<file path="src/rtl/crossover_pkg.sv">
// crossover_pkg: mode codes, FSM states, gene field offsets and LFSR taps for crossover_pe
package crossover_pkg;
  localparam logic [1:0] MODE_SINGLE  = 2'd0;
  localparam logic [1:0] MODE_ALIGNED = 2'd1;
  localparam logic [1:0] MODE_UNIFORM = 2'd2;
  localparam logic [15:0] LFSR_TAPS = 16'h002D;
  typedef enum logic {S_IDLE, S_RUN} state_e;
  function automatic int dst_lsb(input int weight_w);
    return weight_w;
  endfunction
  function automatic int src_lsb(input int node_w, input int weight_w);
    return node_w + weight_w;
  endfunction
  function automatic int innov_lsb(input int node_w, input int weight_w);
    return 2 * node_w + weight_w;
  endfunction
endpackage

</file>
<file path="src/rtl/crossover_pe_lfsr16.sv">
// lfsr16: 16-bit right-shifting Fibonacci LFSR (taps 16,14,13,11); ports clk, rst (sync active-low), en, q
module lfsr16 import crossover_pkg::*; #(
  parameter logic [15:0] SEED = 16'hACE1
) (
  input  logic        clk,
  input  logic        rst,
  input  logic        en,
  output logic [15:0] q
);
  always_ff @(posedge clk)
    if (!rst) q <= SEED;
    else if (en) q <= {^(q & LFSR_TAPS), q[15:1]};
endmodule

</file>
<file path="src/rtl/crossover_pe.sv">
// crossover_pe: streaming NEAT crossover of two innovation-sorted parent streams (cfg, in_a, in_b, out handshakes; done pulse; out_count)
module crossover_pe import crossover_pkg::*; #(
  parameter int WEIGHT_W = 8,
  parameter int NODE_W = 8,
  parameter int INNOV_W = 8,
  parameter int FIT_W = 8,
  parameter int SIZE_W = 8,
  parameter logic [15:0] LFSR_SEED = 16'hACE1,
  localparam int GENE_W = INNOV_W + 2 * NODE_W + WEIGHT_W
) (
  input  logic              clk,
  input  logic              rst,
  input  logic              cfg_valid,
  output logic              cfg_ready,
  input  logic [1:0]        cfg_mode,
  input  logic [SIZE_W-1:0] cfg_xpt,
  input  logic [SIZE_W-1:0] cfg_size_a,
  input  logic [SIZE_W-1:0] cfg_size_b,
  input  logic [FIT_W-1:0]  cfg_fit_a,
  input  logic [FIT_W-1:0]  cfg_fit_b,
  input  logic              in_a_valid,
  output logic              in_a_ready,
  input  logic [GENE_W-1:0] in_a_gene,
  input  logic              in_b_valid,
  output logic              in_b_ready,
  input  logic [GENE_W-1:0] in_b_gene,
  output logic              out_valid,
  input  logic              out_ready,
  output logic [GENE_W-1:0] out_gene,
  output logic              done,
  output logic [SIZE_W:0]   out_count
);
  localparam int ILSB = innov_lsb(NODE_W, WEIGHT_W);
  state_e state_q;
  logic [1:0] mode_q;
  logic [SIZE_W-1:0] xpt_q, size_a_q, size_b_q, cnt_a_q, cnt_b_q, idx;
  logic [FIT_W-1:0] fit_a_q, fit_b_q;
  logic out_valid_q, done_q;
  logic [GENE_W-1:0] out_gene_q;
  logic [SIZE_W:0] out_count_q;
  logic [15:0] lfsr_q;
  logic [INNOV_W-1:0] inn_a, inn_b;
  logic run, ex_a, ex_b, slot_free, single, uniform, eq, a_fit, fire, take_a, take_b, sel_a, emit, finish;
  always_comb begin
    run = rst && state_q == S_RUN;
    ex_a = cnt_a_q == size_a_q;
    ex_b = cnt_b_q == size_b_q;
    slot_free = !out_valid_q || out_ready;
    single = mode_q == MODE_SINGLE;
    uniform = mode_q == MODE_UNIFORM;
    inn_a = in_a_gene[ILSB +: INNOV_W];
    inn_b = in_b_gene[ILSB +: INNOV_W];
    eq = !ex_a && !ex_b && inn_a == inn_b;
    a_fit = fit_a_q >= fit_b_q;
    idx = ex_a ? cnt_b_q : cnt_a_q;
    fire = run && !(ex_a && ex_b) && slot_free && (ex_a || in_a_valid) && (ex_b || in_b_valid);
    // single-point walks both parents in lockstep; other modes take the lower (or equal) head
    take_a = !ex_a && (single || ex_b || inn_a <= inn_b);
    take_b = !ex_b && (single || ex_a || inn_b <= inn_a);
    sel_a = single ? idx < xpt_q : eq ? (uniform ? !lfsr_q[0] : a_fit) : take_a;
    // unmatched genes survive only when they come from the fitter parent (ties favour A)
    emit = single ? (sel_a ? !ex_a : !ex_b) : eq || (take_a ? a_fit : !a_fit);
    finish = run && ex_a && ex_b && slot_free;
    in_a_ready = fire && take_a;
    in_b_ready = fire && take_b;
    cfg_ready = rst && state_q == S_IDLE;
  end
  lfsr16 #(.SEED(LFSR_SEED)) u_lfsr (
    .clk(clk),
    .rst(rst),
    .en(fire && uniform && eq),
    .q(lfsr_q)
  );
  always_ff @(posedge clk)
    if (!rst) begin
      state_q <= S_IDLE;
      mode_q <= '0;
      xpt_q <= '0;
      size_a_q <= '0;
      size_b_q <= '0;
      fit_a_q <= '0;
      fit_b_q <= '0;
      cnt_a_q <= '0;
      cnt_b_q <= '0;
      out_valid_q <= 1'b0;
      out_gene_q <= '0;
      out_count_q <= '0;
      done_q <= 1'b0;
    end else begin
      done_q <= finish;
      if (out_ready) out_valid_q <= 1'b0;
      if (state_q == S_IDLE && cfg_valid) begin
        mode_q <= cfg_mode;
        xpt_q <= cfg_xpt;
        size_a_q <= cfg_size_a;
        size_b_q <= cfg_size_b;
        fit_a_q <= cfg_fit_a;
        fit_b_q <= cfg_fit_b;
        cnt_a_q <= '0;
        cnt_b_q <= '0;
        out_count_q <= '0;
        state_q <= S_RUN;
      end
      if (finish) state_q <= S_IDLE;
      if (fire) begin
        cnt_a_q <= cnt_a_q + SIZE_W'(take_a);
        cnt_b_q <= cnt_b_q + SIZE_W'(take_b);
        if (emit) begin
          out_valid_q <= 1'b1;
          out_gene_q <= sel_a ? in_a_gene : in_b_gene;
          out_count_q <= &out_count_q ? out_count_q : out_count_q + (SIZE_W + 1)'(1);
        end
      end
    end
  assign out_valid = out_valid_q;
  assign out_gene = out_gene_q;
  assign out_count = out_count_q;
  assign done = done_q;
endmodule

</file>
<file path="config.mk">
export PLATFORM = asap7
export DESIGN_NAME = crossover_pe
export DESIGN_NICKNAME = d
export VERILOG_FILES = /design/src/rtl/crossover_pkg.sv /design/src/rtl/crossover_pe_lfsr16.sv /design/src/rtl/crossover_pe.sv
export SDC_FILE = /design/constraint.sdc
export NUM_CORES = 1
export LEC_CHECK = 0
export BUFFER_PORTS_ARGS = -buffer_cell BUFx3_ASAP7_75t_R
export CAP_MARGIN = 15
export CORE_MARGIN = 1
export CORE_UTILIZATION = 56
export CORNER = TC
export DETAILED_ROUTE_END_ITERATION = 10
export GPL_TIMING_DRIVEN = 0
export MAX_ROUTING_LAYER = M5
export PLACE_DENSITY = 0.78
export SLEW_MARGIN = 10
export SYNTH_ARGS = -nofsm -noshare
export SYNTH_HDL_FRONTEND = slang
export SYNTH_SLANG_ARGS = --single-unit
export TNS_END_PERCENT = 10
</file>
<file path="constraint.sdc">
# times in ps, capacitances in fF
create_clock -name clk -period 540 [get_ports clk]
set_clock_uncertainty 5 [all_clocks]
set_input_delay 27 -clock clk [delete_from_list [all_inputs] [get_ports clk]]
set_output_delay 27 -clock clk [all_outputs]
set_load 1 [all_outputs]
</file>
==> results of run 1 <==
==> cell usage in the layout (no fill, tap or decap), types with 10 or more instances in the layout <==
cell	instances
BUFx10	18
AND3x1	27
DFFHQNx1	118
XOR2x2	10
OR2x2	10
AO21x1	55
AOI21x1	11
OR3x1	13
INVx1	95
BUFx2	200
AND2x2	56
NOR2x1	13
XNOR2x2	26
BUFx3	159
OA211x2	95
OA21x2	19
NAND2x1	102
==> metrics by stage <==
| stage | hold slack (ps) | instances | power (µW) | setup WS, ps |
|---|---|---|---|---|
| 2_1_floorplan | 31.6 | 750 | 420 | 80.2 |
| 4_1_cts | 0.670 | 1188 | 769 | 34.5 |
| 5_1_grt | -0.269 | 1200 | 789 | 16.8 |
| 6_report | 3.68 | 1200 | 771 | 27.8 |
| 3_3_place_gp | 51.2 | 1001 | 460 | 55.8 |
| 3_5_place_dp | 51.5 | 1001 | 462 | 51.7 |
==> power breakdown <==
part           internal, µW  switching [µW]
combinational           107            83.4
clock                   185             108
sequential              277            10.7
==> how the worst min path moves through the flow <==
stage	from	endpoint	slack, ps	cells after the start
floorplan	cfg_valid	state_q	32	2
global placement	cfg_valid	state_q	51	3
detailed placement	cfg_valid	state_q	52	3
CTS	cfg_size_b[1]	size_b_q[1]	0.7	4
global route	cfg_fit_a[1]	fit_a_q[1]	-0.3	4
finish	cfg_size_b[7]	size_b_q[7]	4	4
==> tightest hold or removal path, stage by stage <==
cell and delay, ps:
BUFx2 15, BUFx3 16, BUFx2 17, OA211x2 30
==> area by class of cell <==
cell class / count / area [µm²]
Buffer: 42 / 3.82
Clock buffer: 27 / 4.90
Clock inverter: 5 / 0.365
Fill cell: 735 / 35.8
Inverter: 95 / 4.16
Multi-Input combinational cell: 495 / 52.4
Sequential cell: 118 / 34.4
Tap cell: 94 / 2.74
Timing Repair Buffer: 324 / 25.9
==> layer usage <==
layer  track usage  up-vias  share of wire
M1               -     3231              -
M3           0.254      549           0.49
M4          0.0351       76           0.11
M5          0.0331        0          0.032
M7               -        -              0
M2           0.279     4235           0.37
M6               -        0              0
==> cell usage after synthesis, types with 2 or more instances <==
cell / instances / share of area
OA211x2: 95 / 0.12
OR5x1: 3 / 0.0037
AO22x1: 4 / 0.0055
AND4x1: 7 / 0.0075
XNOR2x1: 2 / 0.0037
OR4x1: 7 / 0.0075
AND2x2: 56 / 0.052
OA22x2: 4 / 0.0062
AOI221x1: 3 / 0.0065
BUFx4f: 4 / 0.0049
NOR3x1: 4 / 0.0068
BUFx3: 2 / 0.0018
OA31x2: 3 / 0.0069
OR3x1: 13 / 0.012
OA21x2: 19 / 0.020
NOR2x1: 13 / 0.012
INVx1: 95 / 0.044
AO221x1: 2 / 0.0031
AND3x1: 27 / 0.025
BUFx6f: 5 / 0.0077
XNOR2x2: 26 / 0.044
AO21x1: 55 / 0.051
AOI21x1: 11 / 0.014
MAJx2: 3 / 0.0042
NAND2x1: 102 / 0.094
DFFHQNx1: 118 / 0.36
OR2x2: 10 / 0.0092
BUFx2: 30 / 0.023
XOR2x2: 10 / 0.017
OAI21x1: 8 / 0.0098
==> cell families (layout without fill, tap and decap cells) <==
family	after synthesis	in the layout
AND/OR/NAND/NOR	243	243
buffers and inverters	137	493
AO/OA/AOI/OAI	211	211
flip-flops	118	118
XOR/XNOR	38	38
adder cells (fa/ha/maj)	3	3
==> timing repair <==
action / 4_1_cts / 5_1_grt
hold endpoints to repair: 79 / 12
setup buffers: 0 / 0
hold buffers: 155 / 12
==> results.json, run 1 <==
{
  "timing.rr.start": "cnt_a_q[2]",
  "area_delta_synth_final_pct": 35.8,
  "synth_comb_area_leader": "compound AO/OA/AOI/OAI gates",
  "status": "finished clean",
  "cp_top_family": "compound AO/OA/AOI/OAI gates",
  "cap_viol_max_count": 0,
  "cts.sinks": 118,
  "dp_hpwl_um": 1640,
  "die_area_um2": 225,
  "r2r_slack_ps": 28,
  "dr_total_vias": 8091,
  "clockBufferDepth": 2,
  "synthFlopType": "DFFHQNx1",
  "path_depth": 14,
  "ant_nets": 0,
  "grt-ovfl-total": 0,
  "cts_buffers": 17,
  "yosysSeqAreaShare": 0.363,
  "stdcell_area_um2": 129,
  "crit_fanout": 10,
  "wl_m2_um": 849,
  "synthSimpleGateAreaFrac": 0.231,
  "num_rows": 47,
  "drc": 0,
  "route.m3.wl_um": 1120,
  "grt_pass1_wl_um": 3650,
  "async_flop_share": 0,
  "via_per_inst": 6.74,
  "synth_cells": 750,
  "grt_pass1_vias": 7724,
  "worst_slew_pin_slew_ps": 70.9,
  "arrival_ps": 584,
  "ys_ff_latch": 118,
  "place_congestion": 0.638,
  "synth_xor_area_frac": 0.0646,
  "setup_viol": 0,
  "r2r-end": "out_gene[29]",
  "synthesis.area_um2": 94.8,
  "cts_root_buf": "BUFx4",
  "routed-wl-m4_um": 241,
  "dpl-instance-area_um2": 111,
  "die_w_um": 15.0,
  "synth_compound_area_frac": 0.253,
  "start_util": 0.576,
  "path_class": "flop to flop",
  "core_um2": 164,
  "antenna_cells": 0,
  "fin_setup_tns_ps": 0,
  "wl_per_cell_um": 1.91,
  "slew-limit-headroom": 0.778,
  "final_util": 0.783,
  "leakage_uw": 0.128,
  "final_max_slew_viol_count": 0,
  "largest_reg_flops": 32,
  "min_path_type": "primary input to flop",
  "die_h_um": 15.0,
  "cts_tree": "built",
  "drtIter0Drc": 174,
  "max_stage_delay_ps": 75,
  "synth.avg_cell_area_um2": 0.126,
  "yosys_warnings": 1,
  "cp-start-kind": "flop",
  "startpoint": "cnt_a_q[2]",
  "hold_violations": 0,
  "rsz0062_at_grt": "no",
  "clk_latency_ps": 84,
  "cp_slowest_cell": "DFFHQNx1",
  "vdd_drop_max_uv": 2560,
  "drt_wl_total_um": 2290,
  "cts-htree-levels": 4,
  "cts.repair.resized": 0,
  "grt_max_degree": 17,
  "yosysUniqueCellTypes": 39,
  "drtPass1Iterations": 4,
  "syn_nets": 862,
  "drive_above_1_share": 0.569,
  "grt_use_total": 0.161,
  "portBuffers": 157,
  "max_freq_mhz": 1950,
  "rr_worst_depth": 14,
  "crit_buf_inv": 4,
  "io_pins": 158,
  "synthAdderAreaFrac": 0.00415,
  "worstPathCellList": "XNOR2x2 -> AND4x1 -> BUFx3 -> NAND2x1 -> AO21x1 -> XNOR2x2 -> OR4x1 -> OAI21x1 -> AO211x2 -> BUFx6f -> BUFx4f -> NAND2x1 -> OA211x2 -> BUFx2",
  "clkTransAtPathRegs_ps": 15,
  "nets": 1205,
  "crit_end": "out_gene[29]",
  "crit_required_ps": 612,
  "cp-end-kind": "flop",
  "min_period_over_period": 0.949,
  "powerDensity_nw_per_um2": 5990,
  "period_needed_ps": 512
}
Note: power is estimated with default switching activity, not from simulation.
==> inputs of run 2 (changes only) <==
--- a/config.mk
+++ b/config.mk
@@ -10,6 +10,7 @@
 export CORE_MARGIN = 1
 export CORE_UTILIZATION = 56
 export CORNER = TC
+export CTS_BUF_LIST = BUFx16f_ASAP7_75t_R
 export DETAILED_ROUTE_END_ITERATION = 10
 export GPL_TIMING_DRIVEN = 0
 export MAX_ROUTING_LAYER = M5
==> run 2 against run 1 <==
Net effect: register-to-register slack better by 13 ps; largest cell class unchanged; clock-buffer cell count down 9; critical path depth down 1; power up 6.6%.
==> results.json, run 2 (synthesis gave the netlist of run 1 again) <==
{
  "powerDensity_nw_per_um2": 6790,
  "worst_slew_pin_slew_ps": 71.8,
  "drive_above_1_share": 0.512,
  "grt_pass1_wl_um": 3420,
  "arrival_ps": 537,
  "die_w_um": 15.0,
  "min_period_over_period": 0.925,
  "p_switching_uw": 215,
  "clkTransAtPathRegs_ps": 12,
  "drc": 0,
  "portBuffers": 157,
  "cp-end-kind": "flop",
  "min_path_type": "primary input to flop",
  "crit_required_ps": 578,
  "path_class": "flop to flop",
  "max_freq_mhz": 2000,
  "period_needed_ps": 500,
  "layout_common_cells": "BUFx3 (159), DFFHQNx1 (118), NAND2x1 (102)",
  "antenna_cells": 0,
  "io_pins": 158,
  "vdd_drop_max_uv": 2890,
  "fin_setup_tns_ps": 0,
  "grt_pass1_vias": 7108,
  "cp-start-kind": "flop",
  "cap_viol_max_count": 0,
  "rsz0062_at_grt": "no",
  "combPwrFrac": 0.212,
  "p_int_uw": 607,
  "cts.sinks": 118,
  "postCtsSetupBuffers": 0,
  "netSwitchingFraction": 0.261,
  "ant_nets": 0,
  "die_h_um": 15.0,
  "place_congestion": 0.638,
  "placedCellCount": 1001,
  "dr_total_vias": 7478,
  "cts-htree-levels": 4,
  "clockBufferDepth": 2,
  "via_per_inst": 6.94,
  "wl_per_cell_um": 1.98,
  "grt-ovfl-total": 0,
  "die_area_um2": 225,
  "pwr-share-clk": 0.437,
  "seqCellArea_um2": 34.4,
  "largest_reg_flops": 32,
  "cts_buffers": 17,
  "drt_wl_total_um": 2140,
  "status": "finished clean",
  "final_common_cell": "BUFx3",
  "grt_use_total": 0.151,
  "start_util": 0.576,
  "setup_viol": 0,
  "leakage_uw": 0.121,
  "seq_power_share": 0.351,
  "slew-limit-headroom": 0.776,
  "num_rows": 47,
  "drtPass1Iterations": 4,
  "final_max_slew_viol_count": 0,
  "fill_cells": 789,
  "area_delta_synth_final_pct": 27.7,
  "multiInputGateArea_um2": 52.4,
  "clk_latency_ps": 64,
  "dp_hpwl_um": 1640,
  "finalNonFillerCells": 1077,
  "nets": 1082,
  "grt_max_degree": 17,
  "hold_violations": 0,
  "cts_root_buf": "BUFx16f",
  "crit_fanout": 10,
  "cts_tree": "built",
  "drtIter0Drc": 227,
  "core_um2": 164
}
==> run 2: changes by cell type in the layout (fill, tap and decap cells not counted), sizes merged <==
| cell | change |
|---|---|
| BUF | -132 |
| INV | +9 |
==> run 2: repair_timing <==
action | CTS | global route
hold buffers | 44 | 0
gates resized for setup | 0 | 0
hold endpoints to repair | 44 | 0
==> run 2: layer usage <==
| metal | global-route usage | routed length (µm) |
|---|---|---|
| M7 | - | 0 |
| M6 | - | 0 |
| M5 | 0.0291 | 64 |
| M4 | 0.0372 | 226 |
| M3 | 0.228 | 1010 |
| M2 | 0.270 | 831 |
==> run 2: final timing paths <==
path | from | to | slack (ps) | depth (start not counted)
hold / removal | cfg_size_a[2] | size_a_q[2] | 7 | 3
hold reg to reg | u_lfsr.q[7] | u_lfsr.q[6] | 55 | 2
setup / recovery | cnt_a_q[2] | out_count[1] | 40 | 13
setup reg to reg | cnt_a_q[2] | out_count[1] | 40 | 13
==> run 2: layout make-up <==
cell class,instances,share of cell area
timing repair buffer,201,0.140
tap,94,0.0226
clock buffer,18,0.0477
clock inverter,14,0.00698
multi-input combinational,495,0.433
inverter,95,0.0343
sequential,118,0.284
buffer,42,0.0315
==> run 2: through the flow <==
stage | util | hold slack [ps] | power [µW] | setup WS, ps | instance area (µm²)
after global routing | 0.736 | 6.26 | 841 | 33.4 | 121
final | 0.736 | 6.75 | 822 | 40.5 | 121
after CTS | 0.736 | 5.25 | 823 | 49.6 | 121
after detailed placement | 0.677 | 51.5 | 462 | 51.7 | 111
after floorplan | - | 31.6 | 420 | 80.2 | 94.8
after global placement | 0.677 | 51.2 | 460 | 55.8 | 111
==> run 2: worst max-delay path, stage by stage, from the launching register on <==
cell and delay, ps:
DFFHQNx1 74, XNOR2x2 45, AND4x1 21, BUFx3 27, NAND2x1 31, AO21x1 35, XNOR2x2 38, OR4x1 38
OA211x2 36, AO211x2 25, BUFx6f 23, BUFx4f 32, AOI21x1 18, OA21x2 24
==> run 2: power by group through the flow <==
stage | registers (µW) | clock network [µW] | logic, µW
6_report | 289 | 359 | 174
5_1_grt | 289 | 370 | 182
4_1_cts | 289 | 360 | 174
3_5_place_dp | 295 | 0 | 167
3_3_place_gp | 295 | 0 | 166
2_1_floorplan | 293 | 0 | 127
==> inputs of run 3 (changes only) <==
--- a/config.mk
+++ b/config.mk
@@ -5,7 +5,7 @@
 export SDC_FILE = /design/constraint.sdc
 export NUM_CORES = 1
 export LEC_CHECK = 0
-export BUFFER_PORTS_ARGS = -buffer_cell BUFx3_ASAP7_75t_R
+export BUFFER_PORTS_ARGS = -buffer_cell BUFx2_ASAP7_75t_R
 export CAP_MARGIN = 15
 export CORE_MARGIN = 1
 export CORE_UTILIZATION = 56
==> run 3 against run 2 <==
Net effect: flip-flop and latch count is the same; first-iteration DRC count decreased by 18%; non-clock buffer count is the same; final cell count stayed put.
==> results.json, run 3 (synthesis gave the netlist of run 1 again) <==
{
  "grt_use_total": 0.150,
  "core_um2": 164,
  "ant_nets": 0,
  "min_path_type": "primary input to flop",
  "clk_latency_ps": 59,
  "crit_buf_inv": 2,
  "cp-end-kind": "flop",
  "max_stage_delay_ps": 74,
  "nets": 1082,
  "largest_reg_flops": 32,
  "cts_tree": "built",
  "final_util": 0.724,
  "grt_pass1_vias": 7161,
  "grt_pass1_wl_um": 3410,
  "cts_root_buf": "BUFx16f",
  "vdd_drop_max_uv": 2770,
  "cap_viol_max_count": 0,
  "die_w_um": 15.0,
  "pwr-share-clk": 0.448,
  "worstPathCellList": "XNOR2x2 -> AND4x1 -> BUFx3 -> AND2x2 -> OAI22x1 -> OR3x1 -> OR4x1 -> OR5x1 -> INVx1 -> AND3x1 -> OA21x2",
  "portBuffers": 157,
  "layout_common_cells": "BUFx2 (231), DFFHQNx1 (118), NAND2x1 (102)",
  "postCtsSetupBuffers": 0,
  "dr_total_vias": 7346,
  "num_rows": 47,
  "crit_required_ps": 578,
  "cp-start-kind": "flop",
  "grt_max_degree": 17,
  "clkTransAtPathRegs_ps": 10,
  "via_per_inst": 6.82,
  "rsz0062_at_grt": "no",
  "worst_slew_pin_slew_ps": 70.0,
  "die_h_um": 15.0,
  "setup_viol": 0,
  "fill_cells": 807,
  "p_switching_uw": 213,
  "slew-limit-headroom": 0.781,
  "combPwrFrac": 0.203,
  "cts.sinks": 118,
  "arrival_ps": 531,
  "drc": 0,
  "drtIter0Drc": 186,
  "leakage_uw": 0.114,
  "cp_slowest_cell": "DFFHQNx1",
  "die_area_um2": 225,
  "drt_wl_total_um": 2130,
  "min_period_over_period": 0.914,
  "seq_power_share": 0.350,
  "powerDensity_nw_per_um2": 6940,
  "fin_setup_tns_ps": 0,
  "final_max_slew_viol_count": 0,
  "place_congestion": 0.626,
  "drive_above_1_share": 0.511,
  "hold_violations": 0,
  "grt-ovfl-total": 0,
  "clockBufferDepth": 2,
  "drtPass1Iterations": 4,
  "dp_hpwl_um": 1620,
  "cp_top_family": "simple AND/OR/NAND/NOR gates",
  "status": "finished clean",
  "max_freq_mhz": 2030,
  "cts-htree-levels": 4,
  "netSwitchingFraction": 0.258,
  "io_pins": 158,
  "p_int_uw": 613,
  "antenna_cells": 0,
  "start_util": 0.576,
  "cts_buffers": 17,
  "crit_fanout": 10,
  "area_delta_synth_final_pct": 25.6,
  "period_needed_ps": 493,
  "wl_per_cell_um": 1.98,
  "final_common_cell": "BUFx2",
  "path_class": "flop to flop",
  "cts.repair.resized": 0
}
==> run 3: layout make-up <==
| type | count | area [µm²] | share of cell area |
|---|---|---|---|
| buffer | 42 | 3.82 | 0.0321 |
| inverter | 95 | 4.16 | 0.0349 |
| timing repair buffer | 201 | 14.7 | 0.123 |
| clock inverter | 13 | 0.744 | 0.00625 |
| tap | 94 | 2.74 | 0.0230 |
| clock buffer | 19 | 6.09 | 0.0512 |
| multi-input combinational | 495 | 52.4 | 0.440 |
| sequential | 118 | 34.4 | 0.289 |
==> run 3: layer usage <==
| layer | global-route usage | routed length, µm |
|---|---|---|
| M7 | - | 0 |
| M6 | - | 0 |
| M5 | 0.0371 | 84 |
| M4 | 0.0334 | 221 |
| M3 | 0.226 | 1010 |
| M2 | 0.267 | 821 |
==> run 3: power by group through the flow <==
stage,registers (µW),logic (µW),clock network [µW]
after floorplan,293,127,0
after global placement,295,159,0
after detailed placement,295,161,0
after CTS,289,167,371
after global routing,289,175,380
final,289,167,370
==> run 3: worst paths after layout <==
path | endpoint | startpoint | slack (ps) | cells past startpoint
setup / recovery | cnt_b_q[6] | cnt_a_q[5] | 47 | 11
setup reg to reg | cnt_b_q[6] | cnt_a_q[5] | 47 | 11
hold / removal | state_q | cfg_valid | 11 | 4
hold reg to reg | out_count[7] | out_count[7] | 58 | 1
==> run 3: tightest hold or removal path, delay by kind of cell <==
kind	cells	cell delay, ps
AO/OA/AOI/OAI	1	12
AND/OR/NAND/NOR	1	10
buffers and inverters	2	35
==> run 3: timing repair <==
action / in CTS / in global routing
endpoints found under the setup margin: 0 / 0
hold buffers: 44 / 0
endpoints found under the hold margin: 44 / 0
==> run 3: stage by stage <==
step                      hold WS (ps)  instance area (µm²)  worst slack (ps)  power, µW  std cells
after floorplan                   31.6                 94.8              80.2        420        750
after global placement            53.9                  109              56.4        454       1001
after detailed placement          54.1                  109              53.1        456       1001
after CTS                         9.68                  119              51.3        827       1077
after global routing              8.93                  119              36.0        845       1077
final                             10.6                  119              46.5        826       1077
